===== src/rtl/result_drain_ctrl.sv =====
// result_drain_ctrl
//   Drains the N x N result RAM banks to the host over UART once the array
//   signals completion. Walks address 0..num_words-1 and, at each address, the
//   banks in row-major order. Each 32-bit word is sent as 4 bytes, MSB first.
//   The C-RAM read port and the UART TX handshake belong to this block while
//   busy is high.
//
//   Optional feature macro: DRAIN_CSUM_EN
//     When defined, one checksum byte is appended after the last data byte.
//     The checksum is the XOR of every data byte, cleared on each accepted
//     start. A zero-word drain sends a single 0x00 checksum byte.
//
// Ports
//   clk            in   system clock
//   rst            in   synchronous, active-high reset
//   start          in   1-cycle pulse; accepted only when idle
//   num_words      in   words per bank, sampled on accepted start (clamped)
//   ram_c_q        in   bank b read data at [b*32 +: 32]
//   uart_tx_done   in   1-cycle pulse: current byte has left the transmitter
//   ram_c_addr     out  read address shared by all banks (held between reads)
//   ram_c_rden     out  one-hot read enable, bank b at bit b
//   uart_send_data out  1-cycle pulse: transmit uart_tx_data
//   uart_tx_data   out  byte to transmit, stable until uart_tx_done
//   busy           out  high from accepted start until done
//   done           out  1-cycle pulse after the final byte completes
module result_drain_ctrl #(
  parameter int N      = 2,
  parameter int ADDR_W = 11,
  parameter int RD_LAT = 1
) (
  input  logic                clk,
  input  logic                rst,
  input  logic                start,
  input  logic [ADDR_W:0]     num_words,
  input  logic [N*N*32-1:0]   ram_c_q,
  input  logic                uart_tx_done,
  output logic [ADDR_W-1:0]   ram_c_addr,
  output logic [N*N-1:0]      ram_c_rden,
  output logic                uart_send_data,
  output logic [7:0]          uart_tx_data,
  output logic                busy,
  output logic                done
);

  localparam int                NB        = N * N;
  localparam int                BANK_W    = (NB > 1) ? $clog2(NB) : 1;
  localparam logic [BANK_W-1:0] LAST_BANK = BANK_W'(NB - 1);
  localparam logic [ADDR_W:0]   MAX_WORDS = {1'b1, {ADDR_W{1'b0}}};
  localparam logic [1:0]        WAIT_LAST = 2'(RD_LAT - 1);

  typedef enum logic [2:0] {
    S_IDLE,
    S_RD_REQ,
    S_RD_WAIT,
    S_LOAD,
    S_SEND,
    S_WAIT_TX,
    S_NEXT,
    S_FIN
  } state_t;

  state_t              r_state;
  logic [ADDR_W:0]     r_nw;
  logic [ADDR_W-1:0]   r_addr;
  logic [ADDR_W-1:0]   r_ram_addr;
  logic [BANK_W-1:0]   r_bank;
  logic [1:0]          r_byte_idx;
  logic [1:0]          r_wait;
  logic [31:0]         r_shreg;
  logic [NB-1:0]       r_rden;
  logic                r_send;
  logic [7:0]          r_tx_data;
  logic                r_busy;
  logic                r_done;
`ifdef DRAIN_CSUM_EN
  logic [7:0]          r_csum;
  logic                r_csum_phase;
`endif

  logic [31:0]         w_q [NB];
  logic [ADDR_W:0]     w_nw_clamped;
  logic                w_last_word;

  always_comb begin
    for (int unsigned b = 0; b < NB; b++) begin
      w_q[b] = ram_c_q[b*32 +: 32];
    end
  end

  // Clamping keeps the address counter from ever wrapping within one drain.
  assign w_nw_clamped = (num_words > MAX_WORDS) ? MAX_WORDS : num_words;
  assign w_last_word  = ({1'b0, r_addr} == (r_nw - (ADDR_W+1)'(1))) &&
                        (r_bank == LAST_BANK);

  always_ff @(posedge clk) begin
    if (rst) begin
      r_state    <= S_IDLE;
      r_nw       <= '0;
      r_addr     <= '0;
      r_ram_addr <= '0;
      r_bank     <= '0;
      r_byte_idx <= '0;
      r_wait     <= '0;
      r_shreg    <= '0;
      r_rden     <= '0;
      r_send     <= 1'b0;
      r_tx_data  <= '0;
      r_busy     <= 1'b0;
      r_done     <= 1'b0;
`ifdef DRAIN_CSUM_EN
      r_csum       <= '0;
      r_csum_phase <= 1'b0;
`endif
    end else begin
      r_done <= 1'b0;
      r_send <= 1'b0;
      r_rden <= '0;
      case (r_state)
        S_IDLE: begin
          if (start) begin
            r_nw   <= w_nw_clamped;
            r_addr <= '0;
            r_bank <= '0;
            r_busy <= 1'b1;
`ifdef DRAIN_CSUM_EN
            r_csum       <= '0;
            r_csum_phase <= 1'b0;
`endif
            if (num_words == '0) begin
`ifdef DRAIN_CSUM_EN
              // Empty drain still emits the (zero) checksum byte.
              r_shreg      <= '0;
              r_csum_phase <= 1'b1;
              r_state      <= S_SEND;
`else
              r_state <= S_FIN;
`endif
            end else begin
              r_state <= S_RD_REQ;
            end
          end
        end
        S_RD_REQ: begin
          r_ram_addr <= r_addr;
          r_rden     <= NB'(1) << r_bank;
          r_wait     <= '0;
          r_state    <= S_RD_WAIT;
        end
        S_RD_WAIT: begin
          if (r_wait == WAIT_LAST) begin
            r_state <= S_LOAD;
          end else begin
            r_wait <= r_wait + 2'd1;
          end
        end
        S_LOAD: begin
          r_shreg    <= w_q[r_bank];
          r_byte_idx <= '0;
          r_state    <= S_SEND;
        end
        S_SEND: begin
          r_send    <= 1'b1;
          r_tx_data <= r_shreg[31:24];
`ifdef DRAIN_CSUM_EN
          if (!r_csum_phase) begin
            r_csum <= r_csum ^ r_shreg[31:24];
          end
`endif
          r_state <= S_WAIT_TX;
        end
        S_WAIT_TX: begin
          if (uart_tx_done) begin
            r_shreg    <= r_shreg << 8;
            r_byte_idx <= r_byte_idx + 2'd1;
`ifdef DRAIN_CSUM_EN
            if (r_csum_phase) begin
              r_state <= S_FIN;
            end else
`endif
            if (r_byte_idx == 2'd3) begin
              r_state <= S_NEXT;
            end else begin
              r_state <= S_SEND;
            end
          end
        end
        S_NEXT: begin
          if (w_last_word) begin
`ifdef DRAIN_CSUM_EN
            r_shreg      <= {r_csum, 24'h0};
            r_csum_phase <= 1'b1;
            r_state      <= S_SEND;
`else
            r_state <= S_FIN;
`endif
          end else begin
            if (r_bank == LAST_BANK) begin
              r_bank <= '0;
              r_addr <= r_addr + ADDR_W'(1);
            end else begin
              r_bank <= r_bank + BANK_W'(1);
            end
            r_state <= S_RD_REQ;
          end
        end
        S_FIN: begin
          r_done  <= 1'b1;
          r_busy  <= 1'b0;
          r_state <= S_IDLE;
        end
        default: r_state <= S_IDLE;
      endcase
    end
  end

  assign ram_c_addr     = r_ram_addr;
  assign ram_c_rden     = r_rden;
  assign uart_send_data = r_send;
  assign uart_tx_data   = r_tx_data;
  assign busy           = r_busy;
  assign done           = r_done;

endmodule


===== config.mk =====
export PLATFORM = ihp-sg13g2
export DESIGN_NAME = result_drain_ctrl
export DESIGN_NICKNAME = d
export VERILOG_FILES = /design/src/rtl/result_drain_ctrl.sv
export SDC_FILE = /design/constraint.sdc
export NUM_CORES = 1
export LEC_CHECK = 0
export BUFFER_PORTS_ARGS = -buffer_cell sg13g2_buf_2
export CORE_ASPECT_RATIO = 1.2
export CORE_MARGIN = 18
export CORE_UTILIZATION = 59
export CTS_CLUSTER_SIZE = 6
export DETAILED_ROUTE_END_ITERATION = 16
export MAX_ROUTING_LAYER = Metal4
export PLACE_DENSITY = 0.95
export REMOVE_ABC_BUFFERS = 1
export SLEW_MARGIN = 40
export SYNTH_ARGS = -nofsm -noshare
export SYNTH_HDL_FRONTEND = slang
export SYNTH_SLANG_ARGS = --single-unit

===== constraint.sdc =====
create_clock -name clk -period 2.32 [get_ports clk]
set_clock_uncertainty 0.2 [all_clocks]
set_input_delay 0.696 -clock clk [delete_from_list [all_inputs] [get_ports clk]]
set_output_delay 0.696 -clock clk [all_outputs]
set_load 0.1 [all_outputs]

# After elaboration in Yosys (flattened, before gate mapping)
# Cells that the tools add are included.
# word_totals
register_bits	90
input_bits	144
output_inout_bits	26
word_cells	84
# classes
add_sub_neg	5
magnitude_cmp	2
eq_ne	16
shift	1
muxes	29
n_bitwise	2
n_reduce_logical	16
# op_table
op	count
$mux W32	3
$bmux W32 S2	1
$pmux W32 S2	1
$mux W11	3
$pmux W3 S8	1
$pmux W11 S2	1
$mux W3	5
$eq A11 B12 Y1	1
$eq A3 B3 Y1 const B	4
$gt A12 B12 Y1 const B	1
$logic_not A12 Y1	1
$mux W12	1
$mux W2	6
$ne A2 B2 Y1 const B	6
$pmux W2 S2	3
$sub A12 B1 Y12 const B	1
$add A11 B1 Y11 const B	1
$reduce_and A2 Y1	4
$reduce_bool A2 Y1	4
$add A2 B1 Y2 const B	3
$eq A3 B2 Y1 const B	2
$reduce_and A3 Y1	2
$eq A2 B2 Y1 const B	2
$reduce_and A4 Y1	1
other kinds (11)	13

# Logic depth before layout (Yosys ltp)
# Gate-level depths: netlist (run 1).
# depth
word_depth	5
mapped_depth	11
mapped_depth_nobuf	7

# Worst setup path before layout (run 1)
# OpenSTA, ideal clock, no wires.
# synth_path
path_type	in2reg
startpoint	input port uart_tx_done
endpoint	register r_shreg[24]
setup_ns	0.122
arrival_time_ns	1.323
t_required_ns	1.998
setup_slack_ns	0.675
stages	8
path_buffers	2
cell_sequence	inv_1 > nor3_2 > nor2_1 > buf_1 > buf_2 > a21oi_1 > a21oi_1 > nor2_1
# synth_between
elab_chain_cells	2
# synth_rtl
item	line	source
start, declared	36	input logic uart_tx_done,
$ne A2 B2 Y1 (no source line)	n/a	
$reduce_and A2 Y1 (no source line)	n/a	
end signal, assigned	157	r_shreg <= w_q[r_bank];
end signal, assigned	173	r_shreg <= r_shreg << 8;
end, declared	69	logic [31:0] r_shreg;
# Every way passes these cells.
# A chain may end at the register's enable or synchronous reset.

# Worst setup path in the final report (run 1)
# layout_path
startpoint	register r_bank[0]
endpoint	register r_addr[8]
# layout_between
elab_chain_cells	4
word_cells_on_any_way	5
classes_between	eq/ne: 3; reduce/logical: 2
# layout_rtl
item	line	source
start, declared	66	logic [BANK_W-1:0] r_bank;
start signal, assigned	201	r_bank <= r_bank + BANK_W'(1);
$eq A2 B2 Y1 *	93, 197	
$logic_and A1 B1 Y1	92	assign w_last_word = ({1'b0, r_addr} == (r_nw - (ADDR_W+1)'(1))) &&
$ne A2 B2 Y1 (no source line)	n/a	
$reduce_and A4 Y1 (no source line) *	n/a	
end signal, assigned	199	r_addr <= r_addr + ADDR_W'(1);
end, declared	64	logic [ADDR_W-1:0] r_addr;
# Mark *: on every way between the ends. The rest lies on a longest branch, timed or not.

==> results of run 1 <==
[logic make-up after synthesis]
family,share of synthesized area
and+or+nand+nor,0.195
AOI/OAI and AO/OA,0.152
DFF,0.428
buffers and inverters,0.0818
muxes,0.127
xor gates and xnor gates,0.0141
other,0.000705
[cell type report]
class / instances / share of cell area
tie cells: 90 / 0.0503
clock buffers: 17 / 0.0578
inverters: 19 / 0.00797
clock inverters: 6 / 0.00252
flip-flops and latches: 90 / 0.340
multi-input cells: 440 / 0.388
repair buffers: 231 / 0.153
[routing by layer]
layer	vias to the layer above	global-route usage	wire length, microns
Metal1	2766	-	-
Metal2	2649	0.343	13600
Metal3	379	0.162	9600
Metal4	0	0.0133	2440
Metal5	-	-	0
[per-stage QoR]
stage | instance area, sq um | TNS, ns | power (mW) | setup slack (ns)
floorplan | 10200 | -8.60 | 2.33 | -0.328
global route | 13000 | 0 | 4.10 | 0.179
CTS | 13000 | 0 | 4.00 | 0.369
global placement | 12200 | 0 | 2.46 | 0.469
finish | 13000 | 0 | 4.00 | 0.363
detailed placement | 12200 | 0 | 2.48 | 0.422
[worst reg2reg max path, stage delays in order, from the launching register on]
cell and delay (ns):
dfrbpq_1 0.34, nand2_1 0.20, nor2_2 0.19, nand4_1 0.21
nor3_2 0.12, and3_2 0.22, buf_1 0.17, o21ai_1 0.10
a21oi_1 0.08
[worst max path at each step]
stage                            to
after CTS                 r_addr[8]
after floorplan           r_addr[0]
after global routing      r_addr[3]
final                     r_addr[8]
after detailed placement  r_addr[8]
after global placement    r_addr[4]
[registers in the layout, indices dropped and copies added, names as in the netlist]
signal,flops
busy,1
r_nw,12
ram_c_addr,11
uart_send_data,1
done,1
uart_tx_data,8
r_wait,2
r_bank,2
r_byte_idx,2
r_state,3
r_shreg,32
r_addr,11
ram_c_rden,4
[power by group]
group / switching, mW / internal, mW
Clock: 0.483 / 1.04
Combinational: 0.180 / 0.145
Sequential: 0.0173 / 2.13
Total: 0.680 / 3.32
[synthesized netlist by cell type (all sizes together), types with 6 or more instances]
cell type,instances,share of area
o21ai,45,0.040
nor3,17,0.019
a221oi,6,0.0085
nand3,21,0.019
xor2,6,0.0085
inv,19,0.010
buf,61,0.072
nand4,14,0.015
dfrbpq,90,0.43
nor4,6,0.0074
nor2,40,0.029
and2,12,0.011
a22oi,24,0.025
nand2,90,0.064
a21oi,86,0.076
mux4,32,0.12
==> summary.txt, run 1 <==
Floorplan
  • Die Y: roughly 180 microns
  • Die Area: about 0.028 sq mm
  • Initial Util: 0.597
  • Ports: between 150 and 200
  • Core area: 0.0172 sq mm
  • Rows: 38
  • # Taps: 0
  • Die width: roughly 160 microns

Placed design
  • DP Cell Count: slightly below 900
  • Port Buffer Count: between 150 and 200
  • Final HPWL from detailed placement: a little under 20000 microns
  • Gpl congestion: between 0.7 and 0.8

Logic synthesis
  • Dominant synthesized flop cell: dfrbpq_1
  • Cell count after synthesis: roughly 610
  • Total of warnings raised by yosys: 1
  • Post-Syn Area: between 0.01 and 0.015 sq mm
  • Sequential area share after synthesis: 0.428
  • Unique masters post-synth: 38
  • Flip-flop and latch count after synthesis: 90
  • Syn_area_per_cell: 16.8 sq um

CTS
  • Clock tree buffer depth: 2
  • Worst skew pair latency: 0.30 ns
  • Root Buffer: buf_8
  • Hold-fix buffers at CTS: 0
  • Post-CTS Resized: 0
  • CTS Buf Count: 17
  • Clock transition at path regs: about 0.03 ns
  • CTS tree: done
  • Post-CTS setup buffer count: 0
  • Sinks on Clock Net: 90
  • CTS H-tree depth: 4

Worst hold path
  • Hold Path Class: register to register
  • HP Start: ram_c_addr[9]
  • Worst Hold End: ram_c_addr[9]
  • Hold path depth: 2

Critical path
  • Delay-heaviest family, CP: simple AND/OR/NAND/NOR gates
  • Crit path kind: register to register
  • Crit-path cells: nand2_1, nor2_2, nand4_1, nor3_2, and3_2, buf_1, o21ai_1, a21oi_1
  • CP Launch Point: r_bank[0]
  • Buf/Inv on CP: 1
  • CP max FO: 7
  • Worst reg-to-reg path cell count: 8
  • R2R Path End: r_addr[8]
  • CP arrival: around 1.9 ns
  • CP startpoint kind: register
  • Crit-path max cell delay: 0.34 ns
  • Crit path capture type: register
  • Worst path slowest cell: dfrbpq_1
  • R2r setup slk: approximately 0.36 ns
  • Critical Path RT: ~2.3 ns
  • Crit. path cell count: 8
  • FF-to-FF Start: r_bank[0]

Drt
  • DRT antenna net count: 0
  • Iter 0 DRT Violations: 454
  • Wire length per cell: around 29 microns
  • DR pass1 iterations: 5
  • DRT Wirelength: between 20000 and 30000 microns
  • Drt via density: 6.49
  • Via Count: slightly below 6k
  • Post-route DRC: 0

Cells and area
  • Layout cell share with drive strength beyond 1: 0.226
  • Fin nets: approximately 1.0k
  • Finished Core Util: 0.753
  • Filler cells: 701
  • N_diodes: 0
  • Area delta synth->final: 26.0%
  • Multi-input gate area: 0.00503 sq mm
  • Most common cell after layout, fill and taps aside: buf_2
  • Finished Layout Cells: 893
  • Storage element area: between 0.004 and 0.005 sq mm
  • Most frequent cells in the layout: 173 x buf_2, 90 x dfrbpq_1, 90 x tiehi

Status
  • Failing checks: fanout limit
  • Status: complete, but fails checks

STA
  • Final Max Slew Viols: 0
  • Fin crit share: 0.844
  • Max Fclk: between 500 and 600 MHz
  • Final Hold Vio Count: 0
  • Unrepaired setup endpoints after global routing: false
  • Slew HR: 0.835
  • Fin Hold WS: 0.0962 ns
  • Max-fanout violation count: 1
  • Crit path time final: 1.96 ns
  • Slew @ Worst Pin: just over 0.4 ns
  • # setup viols final: 0

Pwr
  • Worst vdd ir: approximately 0.0075 V
  • Pwr per Cell Area: approximately 310 mW/mm^2
  • Leakage: ~360 nW

GRT
  • Global route overflow: 0
  • Initial antenna violation count: 0
  • Largest net degree at the start of global routing: 17
  • Gr usage total: 0.172
  • Number of global-route vias before repair: about 5.5k
  • Global-route wire length before repair: about 40000 microns

Run
  • Max-cap violations: 0
Note: power is estimated with default switching activity, not from simulation.
==> run 2: changes to the inputs <==
--- a/config.mk
+++ b/config.mk
@@ -8,11 +8,11 @@
 export BUFFER_PORTS_ARGS = -buffer_cell sg13g2_buf_2
 export CORE_ASPECT_RATIO = 1.2
 export CORE_MARGIN = 18
-export CORE_UTILIZATION = 59
+export CORE_UTILIZATION = 49
 export CTS_CLUSTER_SIZE = 6
 export DETAILED_ROUTE_END_ITERATION = 16
 export MAX_ROUTING_LAYER = Metal4
-export PLACE_DENSITY = 0.95
+export PLACE_DENSITY = 0.86
 export REMOVE_ABC_BUFFERS = 1
 export SLEW_MARGIN = 40
 export SYNTH_ARGS = -nofsm -noshare
==> constraint.sdc (replaced) <==
create_clock -name clk -period 1.8 [get_ports clk]
set_clock_uncertainty 0.2 [all_clocks]
set_input_delay 0.54 -clock clk [delete_from_list [all_inputs] [get_ports clk]]
set_output_delay 0.54 -clock clk [all_outputs]
set_load 0.1 [all_outputs]
==> run 2 against run 1 <==
  * The flow still finishes with violations (fanout limit)
  * Via count shrank 7.2%
  * Die area grew 16%
  * Core utilization shrank 11 points
  * Register-to-register slack lost 0.30 ns
  * Clock-buffer cell count is the same
  * Cell count grew 2.6%
  * Global-route usage shrank 3.8 points
  * Maximum frequency grew 13%
  * Sequential power grew 29%
  * Routed wire length shrank 7.7%
  * Non-clock buffer count grew 23
  * Critical endpoint is now r_addr[7]
==> summary.txt, run 2 (synthesized netlist as in run 1, its figures left out) <==
STA
  • Max Fclk: 577 MHz
  • Final Hold Vio Count: 0
  • Final Max Slew Viols: 0
  • Fin Hold WS: 0.0927 ns
  • Max-fanout violation count: 1
  • Slew @ Worst Pin: 0.340 ns
  • Fin crit share: 0.963
  • # setup viols final: 0
  • Crit path time final: about 1.7 ns
  • Slew HR: 0.864

Cells and area
  • Storage element area: 0.00441 sq mm
  • Area delta synth->final: 28.1%
  • Finished Core Util: 0.644
  • Fin nets: between 1k and 1.5k
  • Multi-input gate area: ~0.0050 sq mm
  • N_diodes: 0
  • Biggest register: r_shreg
  • Largest register FFs: 32
  • Most frequent cells in the layout: 178 x buf_2, 90 x tiehi, 89 x nand2_1, 89 x dfrbpq_1, 85 x a21oi_1
  • Layout cell share with drive strength beyond 1: 0.230
  • Most common cell after layout, fill and taps aside: buf_2
  • Largest regs: r_shreg: 32 flops, r_nw: 12 flops
  • Filler cells: between 1k and 1.5k

Pwr
  • Switching pwr: 0.844 mW
  • Switching share of power: 0.165
  • Worst vdd ir: about 0.027 V
  • Gate power share: 0.083
  • Seq pwr share: 0.540
  • Pwr per Cell Area: slightly below 400 mW/mm^2
  • Clock power frac: 0.377
  • Leakage: about 530 nW
  • Int Power: between 4 and 5 mW

Drt
  • Iter 0 DRT Violations: around 270
  • Via Count: about 5.4k
  • DRT Wirelength: 23700 microns
  • Wire length per cell: roughly 26 microns
  • Drt via density: slightly below 6
  • Post-route DRC: 0
  • DRT antenna net count: 0
  • DR pass1 iterations: 5

Status
  • Status: complete, but fails checks
  • Failing checks: fanout limit

GRT
  • Gr usage total: 0.134
  • Global route overflow: 0
  • Largest net degree at the start of global routing: 17
  • Initial antenna violation count: 0
  • Number of global-route vias before repair: about 5.4k
  • Global-route wire length before repair: 36500 microns

Floorplan
  • Die Y: slightly below 200 microns
  • Core area: 0.0205 sq mm
  • Rows: 41
  • Initial Util: 0.503
  • # Taps: 0
  • Ports: 170
  • Die width: 168 microns
  • Die Area: approximately 0.033 sq mm

Critical path
  • CP arrival: around 1.7 ns
  • CP max FO: 8
  • Crit path capture type: register
  • Crit-path cells: nor3_2, and2_1, mux2_1, a22oi_1, nand4_1, buf_2, nand4_1, a21oi_1
  • Critical Path RT: 1.76 ns
  • CP dominant cell by count: nand4_1
  • CP startpoint kind: register
  • Delay-heaviest family, CP: simple AND/OR/NAND/NOR gates
  • Worst path slowest cell: dfrbpq_1
  • Buf/Inv on CP: 1
  • Crit-path max cell delay: around 0.26 ns
  • Crit path kind: register to register

CTS
  • CTS H-tree depth: 4
  • Sinks on Clock Net: 90
  • Clock transition at path regs: 0.03 ns
  • CTS tree: done
  • Clock tree buffer depth: 2
  • Root Buffer: buf_8
  • Worst skew pair latency: 0.29 ns
  • CTS Buf Count: 17

Worst hold path
  • Hold Path Class: register to register

Placed design
  • Port Buffer Count: 169
  • Gpl congestion: 0.806
  • Final HPWL from detailed placement: a little under 20000 microns

Run
  • Max-cap violations: 0
==> run 2: cell types whose count changed in the layout (fill, tap and decap cells not counted) <==
cell      before  now
dfrbpq_1      90   89
dfrbpq_2       0    1
buf_8          1    2
buf_4          0    2
buf_1         58   73
buf_2        173  178
==> run 2: routing by layer <==
| metal | global-route usage | wire, microns | vias up |
|---|---|---|---|
| Metal4 | 0.00287 | 1050 | 0 |
| Metal1 | - | - | 2811 |
| Metal2 | 0.258 | 12800 | 2372 |
| Metal5 | - | 0 | - |
| Metal3 | 0.139 | 9830 | 191 |
==> run 2: metrics by stage <==
step                      cell area, sq um  TNS (ns)  std cells  setup slack, ns  total power, mW
after CTS                            13100         0        909           0.0429             5.15
after global routing                 13200  -0.00640        916         -0.00640             5.27
after global placement               12300         0        886            0.114             3.18
final                                13200         0        916           0.0663             5.13
after detailed placement             12300         0        886           0.0535             3.20
after floorplan                      10200    -30.50        639           -0.848             3.00
==> run 2: layout make-up <==
cell class,count,area share
timing repair buffer,254,0.167
inverter,19,0.00785
clock buffer,17,0.0568
clock inverter,6,0.00248
tie,90,0.0496
multi-input combinational,440,0.382
sequential,90,0.335
==> run 2: what timing repair did <==
item / in CTS / in global routing
setup endpoints to repair: 0 / 10
gates resized for setup: 0 / 2
endpoints found under the hold margin: 0 / 0
setup buffers: 0 / 7
hold buffers: 0 / 0
==> run 2: tightest hold or removal path, cell delays in order, from the launching register on <==
cell and delay (ns):
dfrbpq_1 0.17, nand2_1 0.03, a21oi_1 0.05
==> run 2: power groups by stage <==
stage	combinational [mW]	sequential, mW	clock, mW
6_report	0.426	2.77	1.93
2_1_floorplan	0.191	2.81	0
3_5_place_dp	0.405	2.79	0
3_3_place_gp	0.391	2.79	0
4_1_cts	0.407	2.77	1.97
5_1_grt	0.466	2.77	2.04
==> run 2: path summary, 6_finish.rpt <==
check | cells after the start | start | slack [ns] | end
setup / recovery | 8 | r_nw[1] | 0.07 | r_addr[7]
setup reg to reg | 8 | r_nw[1] | 0.07 | r_addr[7]
hold / removal | 2 | r_shreg[29] | 0.09 | uart_tx_data[5]
hold reg to reg | 2 | r_shreg[29] | 0.09 | uart_tx_data[5]
==> run 3: changes to the inputs <==
--- a/config.mk
+++ b/config.mk
@@ -13,7 +13,6 @@
 export DETAILED_ROUTE_END_ITERATION = 16
 export MAX_ROUTING_LAYER = Metal4
 export PLACE_DENSITY = 0.86
-export REMOVE_ABC_BUFFERS = 1
 export SLEW_MARGIN = 40
 export SYNTH_ARGS = -nofsm -noshare
 export SYNTH_HDL_FRONTEND = slang
==> run 3 against run 2 <==
  * The flow still finishes with violations (fanout limit)
  * Sequential power barely moved
  * Worst hold slack barely moved
  * Core utilization rose by 0.15 points
  * Combinational power barely moved
  * Cell count did not move
  * Sequential share of layout area fell by 0.092 points
  * Register-to-register slack barely moved
  * Critical path depth did not move
  * Total power barely moved
  * First-iteration DRC count rose by 67%
  * Die area did not move
  * Clock power barely moved
  * Critical endpoint is now r_addr[0]
==> summary.txt, run 3 (synthesized netlist as in run 1, its figures left out) <==
Drt
  • Iter 0 DRT Violations: ~440
  • Via Count: about 5.4k
  • Routed wl Metal3: between 9000 and 10000 microns
  • DRT antenna net count: 0
  • DRT Wirelength: 23800 microns
  • DR pass1 iterations: 5
  • Routed wl Metal4: 1180 microns
  • Metal2 WL: about 13000 microns
  • Drt via density: a little under 6
  • Post-route DRC: 0
  • Wire length per cell: roughly 26 microns

Critical path
  • Delay-heaviest family, CP: simple AND/OR/NAND/NOR gates
  • CP arrival: ~1.7 ns
  • FF-to-FF Start: r_nw[3]
  • Buf/Inv on CP: 1
  • Worst path slowest cell: dfrbpq_1
  • Worst reg-to-reg path cell count: 8
  • Critical Path RT: roughly 1.8 ns
  • Crit-path cells: or3_1, nor4_2, a21oi_1, a22oi_1, nand4_1, buf_2, a21o_1, a21oi_2
  • CP startpoint kind: register
  • Crit path kind: register to register
  • R2r setup slk: 0.08 ns
  • R2R Path End: r_addr[0]
  • Crit-path max cell delay: 0.23 ns
  • CP max FO: 7
  • Crit path capture type: register

Status
  • Status: complete, but fails checks
  • Failing checks: fanout limit

CTS
  • Sinks on Clock Net: 90
  • Clock transition at path regs: ~0.03 ns
  • Clock tree buffer depth: 2
  • Hold-fix buffers at CTS: 0
  • CTS tree: done
  • Worst skew pair latency: 0.30 ns
  • CTS H-tree depth: 4
  • CTS Buf Count: 17
  • Root Buffer: buf_8

STA
  • Crit path time final: 1.72 ns
  • Fin crit share: 0.957
  • Final TNS setup: 0 ns
  • Max Fclk: slightly below 600 MHz
  • Max-fanout violation count: 1
  • Final Hold Vio Count: 0
  • # setup viols final: 0
  • Slew HR: 0.846
  • Slew @ Worst Pin: around 0.39 ns
  • Slack of the critical path: about 0.078 ns
  • Final Max Slew Viols: 0

Worst hold path
  • HP Start: ram_c_addr[8]
  • Worst Hold End: ram_c_addr[8]
  • Hold path depth: 2
  • Hold Path Class: register to register

Cells and area
  • Fin nets: 1056
  • N_diodes: 0
  • Biggest register: r_shreg
  • Most common cell after layout, fill and taps aside: buf_2
  • Area delta synth->final: 28.4%
  • Largest regs: r_shreg: 32 flops, r_nw: 12 flops
  • Storage element area: approximately 0.0044 sq mm
  • Most frequent cells in the layout: 175 x buf_2, 90 x dfrbpq_1, 90 x tiehi
  • Layout cell share with drive strength beyond 1: 0.229
  • Filler cells: 1048
  • Multi-input gate area: 0.00505 sq mm
  • Largest register FFs: 32

Floorplan
  • Initial Util: 0.503
  • Die width: 168 microns
  • Die Area: between 0.03 and 0.04 sq mm
  • Rows: 41
  • # Taps: 0
  • Ports: between 150 and 200
  • Core area: around 0.02 sq mm
  • Die Y: 195 microns

Placed design
  • Port Buffer Count: around 170
  • Gpl congestion: about 0.78
  • Final HPWL from detailed placement: ~20000 microns
  • Pre-CTS setup slack: 0.104 ns

Pwr
  • Switching share of power: 0.164
  • Gate power share: 0.083
  • Seq pwr share: 0.540
  • Int Power: 4.29 mW
  • Worst vdd ir: 0.0306 V
  • Clock power frac: 0.376
  • Leakage: roughly 530 nW
  • Switching pwr: approximately 0.84 mW
  • Pwr per Cell Area: 388 mW/mm^2

GRT
  • Largest net degree at the start of global routing: 17
  • Initial antenna violation count: 0
  • Global-route wire length before repair: ~37000 microns
  • Number of global-route vias before repair: around 5.5k
  • Global route overflow: 0
  • Gr usage total: 0.138

Run
  • Max-cap violations: 0
==> run 3: what timing repair did <==
action,in CTS,in global routing
endpoints found under the setup margin,0,11
resized for setup,0,3
setup buffers,0,4
==> run 3: routing by layer <==
metal   global-route usage  vias up  part of all wire
Metal4            0.000410        0             0.050
Metal1                   -     2810                 -
Metal5                   -        -                 0
Metal3               0.140      210              0.40
Metal2               0.272     2396              0.55
==> run 3: power groups by stage <==
stage          logic [mW]  clock network (mW)  registers [mW]
3_3_place_gp        0.396                   0            2.79
5_1_grt             0.471                2.03            2.77
3_5_place_dp        0.408                   0            2.79
6_report            0.427                1.93            2.77
2_1_floorplan       0.255                   0            2.80
4_1_cts             0.410                1.96            2.77
==> run 3: tightest hold or removal path, delay by kind of cell, from the launching register on <==
kind / cells / cell delay [ns]
AOI/OAI and AO/OA: 1 / 0.05
DFF: 1 / 0.17
and+or+nand+nor: 1 / 0.03
==> run 3: stage by stage <==
| step | power, mW | instances | hold WS, ns | instance area [sq um] | utilization |
|---|---|---|---|---|---|
| 3_5_place_dp | 3.20 | 889 | 0.0874 | 12400 | 0.604 |
| 4_1_cts | 5.14 | 912 | 0.0954 | 13100 | 0.643 |
| 2_1_floorplan | 3.05 | 700 | 0.0733 | 10900 | - |
| 5_1_grt | 5.28 | 916 | 0.110 | 13200 | 0.646 |
| 6_report | 5.13 | 916 | 0.0931 | 13200 | 0.646 |
| 3_3_place_gp | 3.19 | 889 | 0.0806 | 12400 | 0.604 |
==> run 3: worst max-delay path by stage <==
| stage | start | to | cells after the start |
|---|---|---|---|
| finish | r_nw[3] | r_addr[0] | 8 |
| floorplan | r_nw[3] | r_addr[0] | 9 |
| global placement | r_nw[1] | r_addr[0] | 8 |
| detailed placement | r_nw[1] | r_addr[0] | 8 |
| CTS | r_nw[0] | r_addr[3] | 9 |
| global route | r_nw[0] | r_addr[3] | 9 |
==> run 3: layout make-up <==
class,count,area share
multi-input cells,440,0.382
flip-flops and latches,90,0.334
repair buffers,254,0.168
clock buffers,17,0.0567
tie cells,90,0.0494
inverters,19,0.00783
clock inverters,6,0.00247
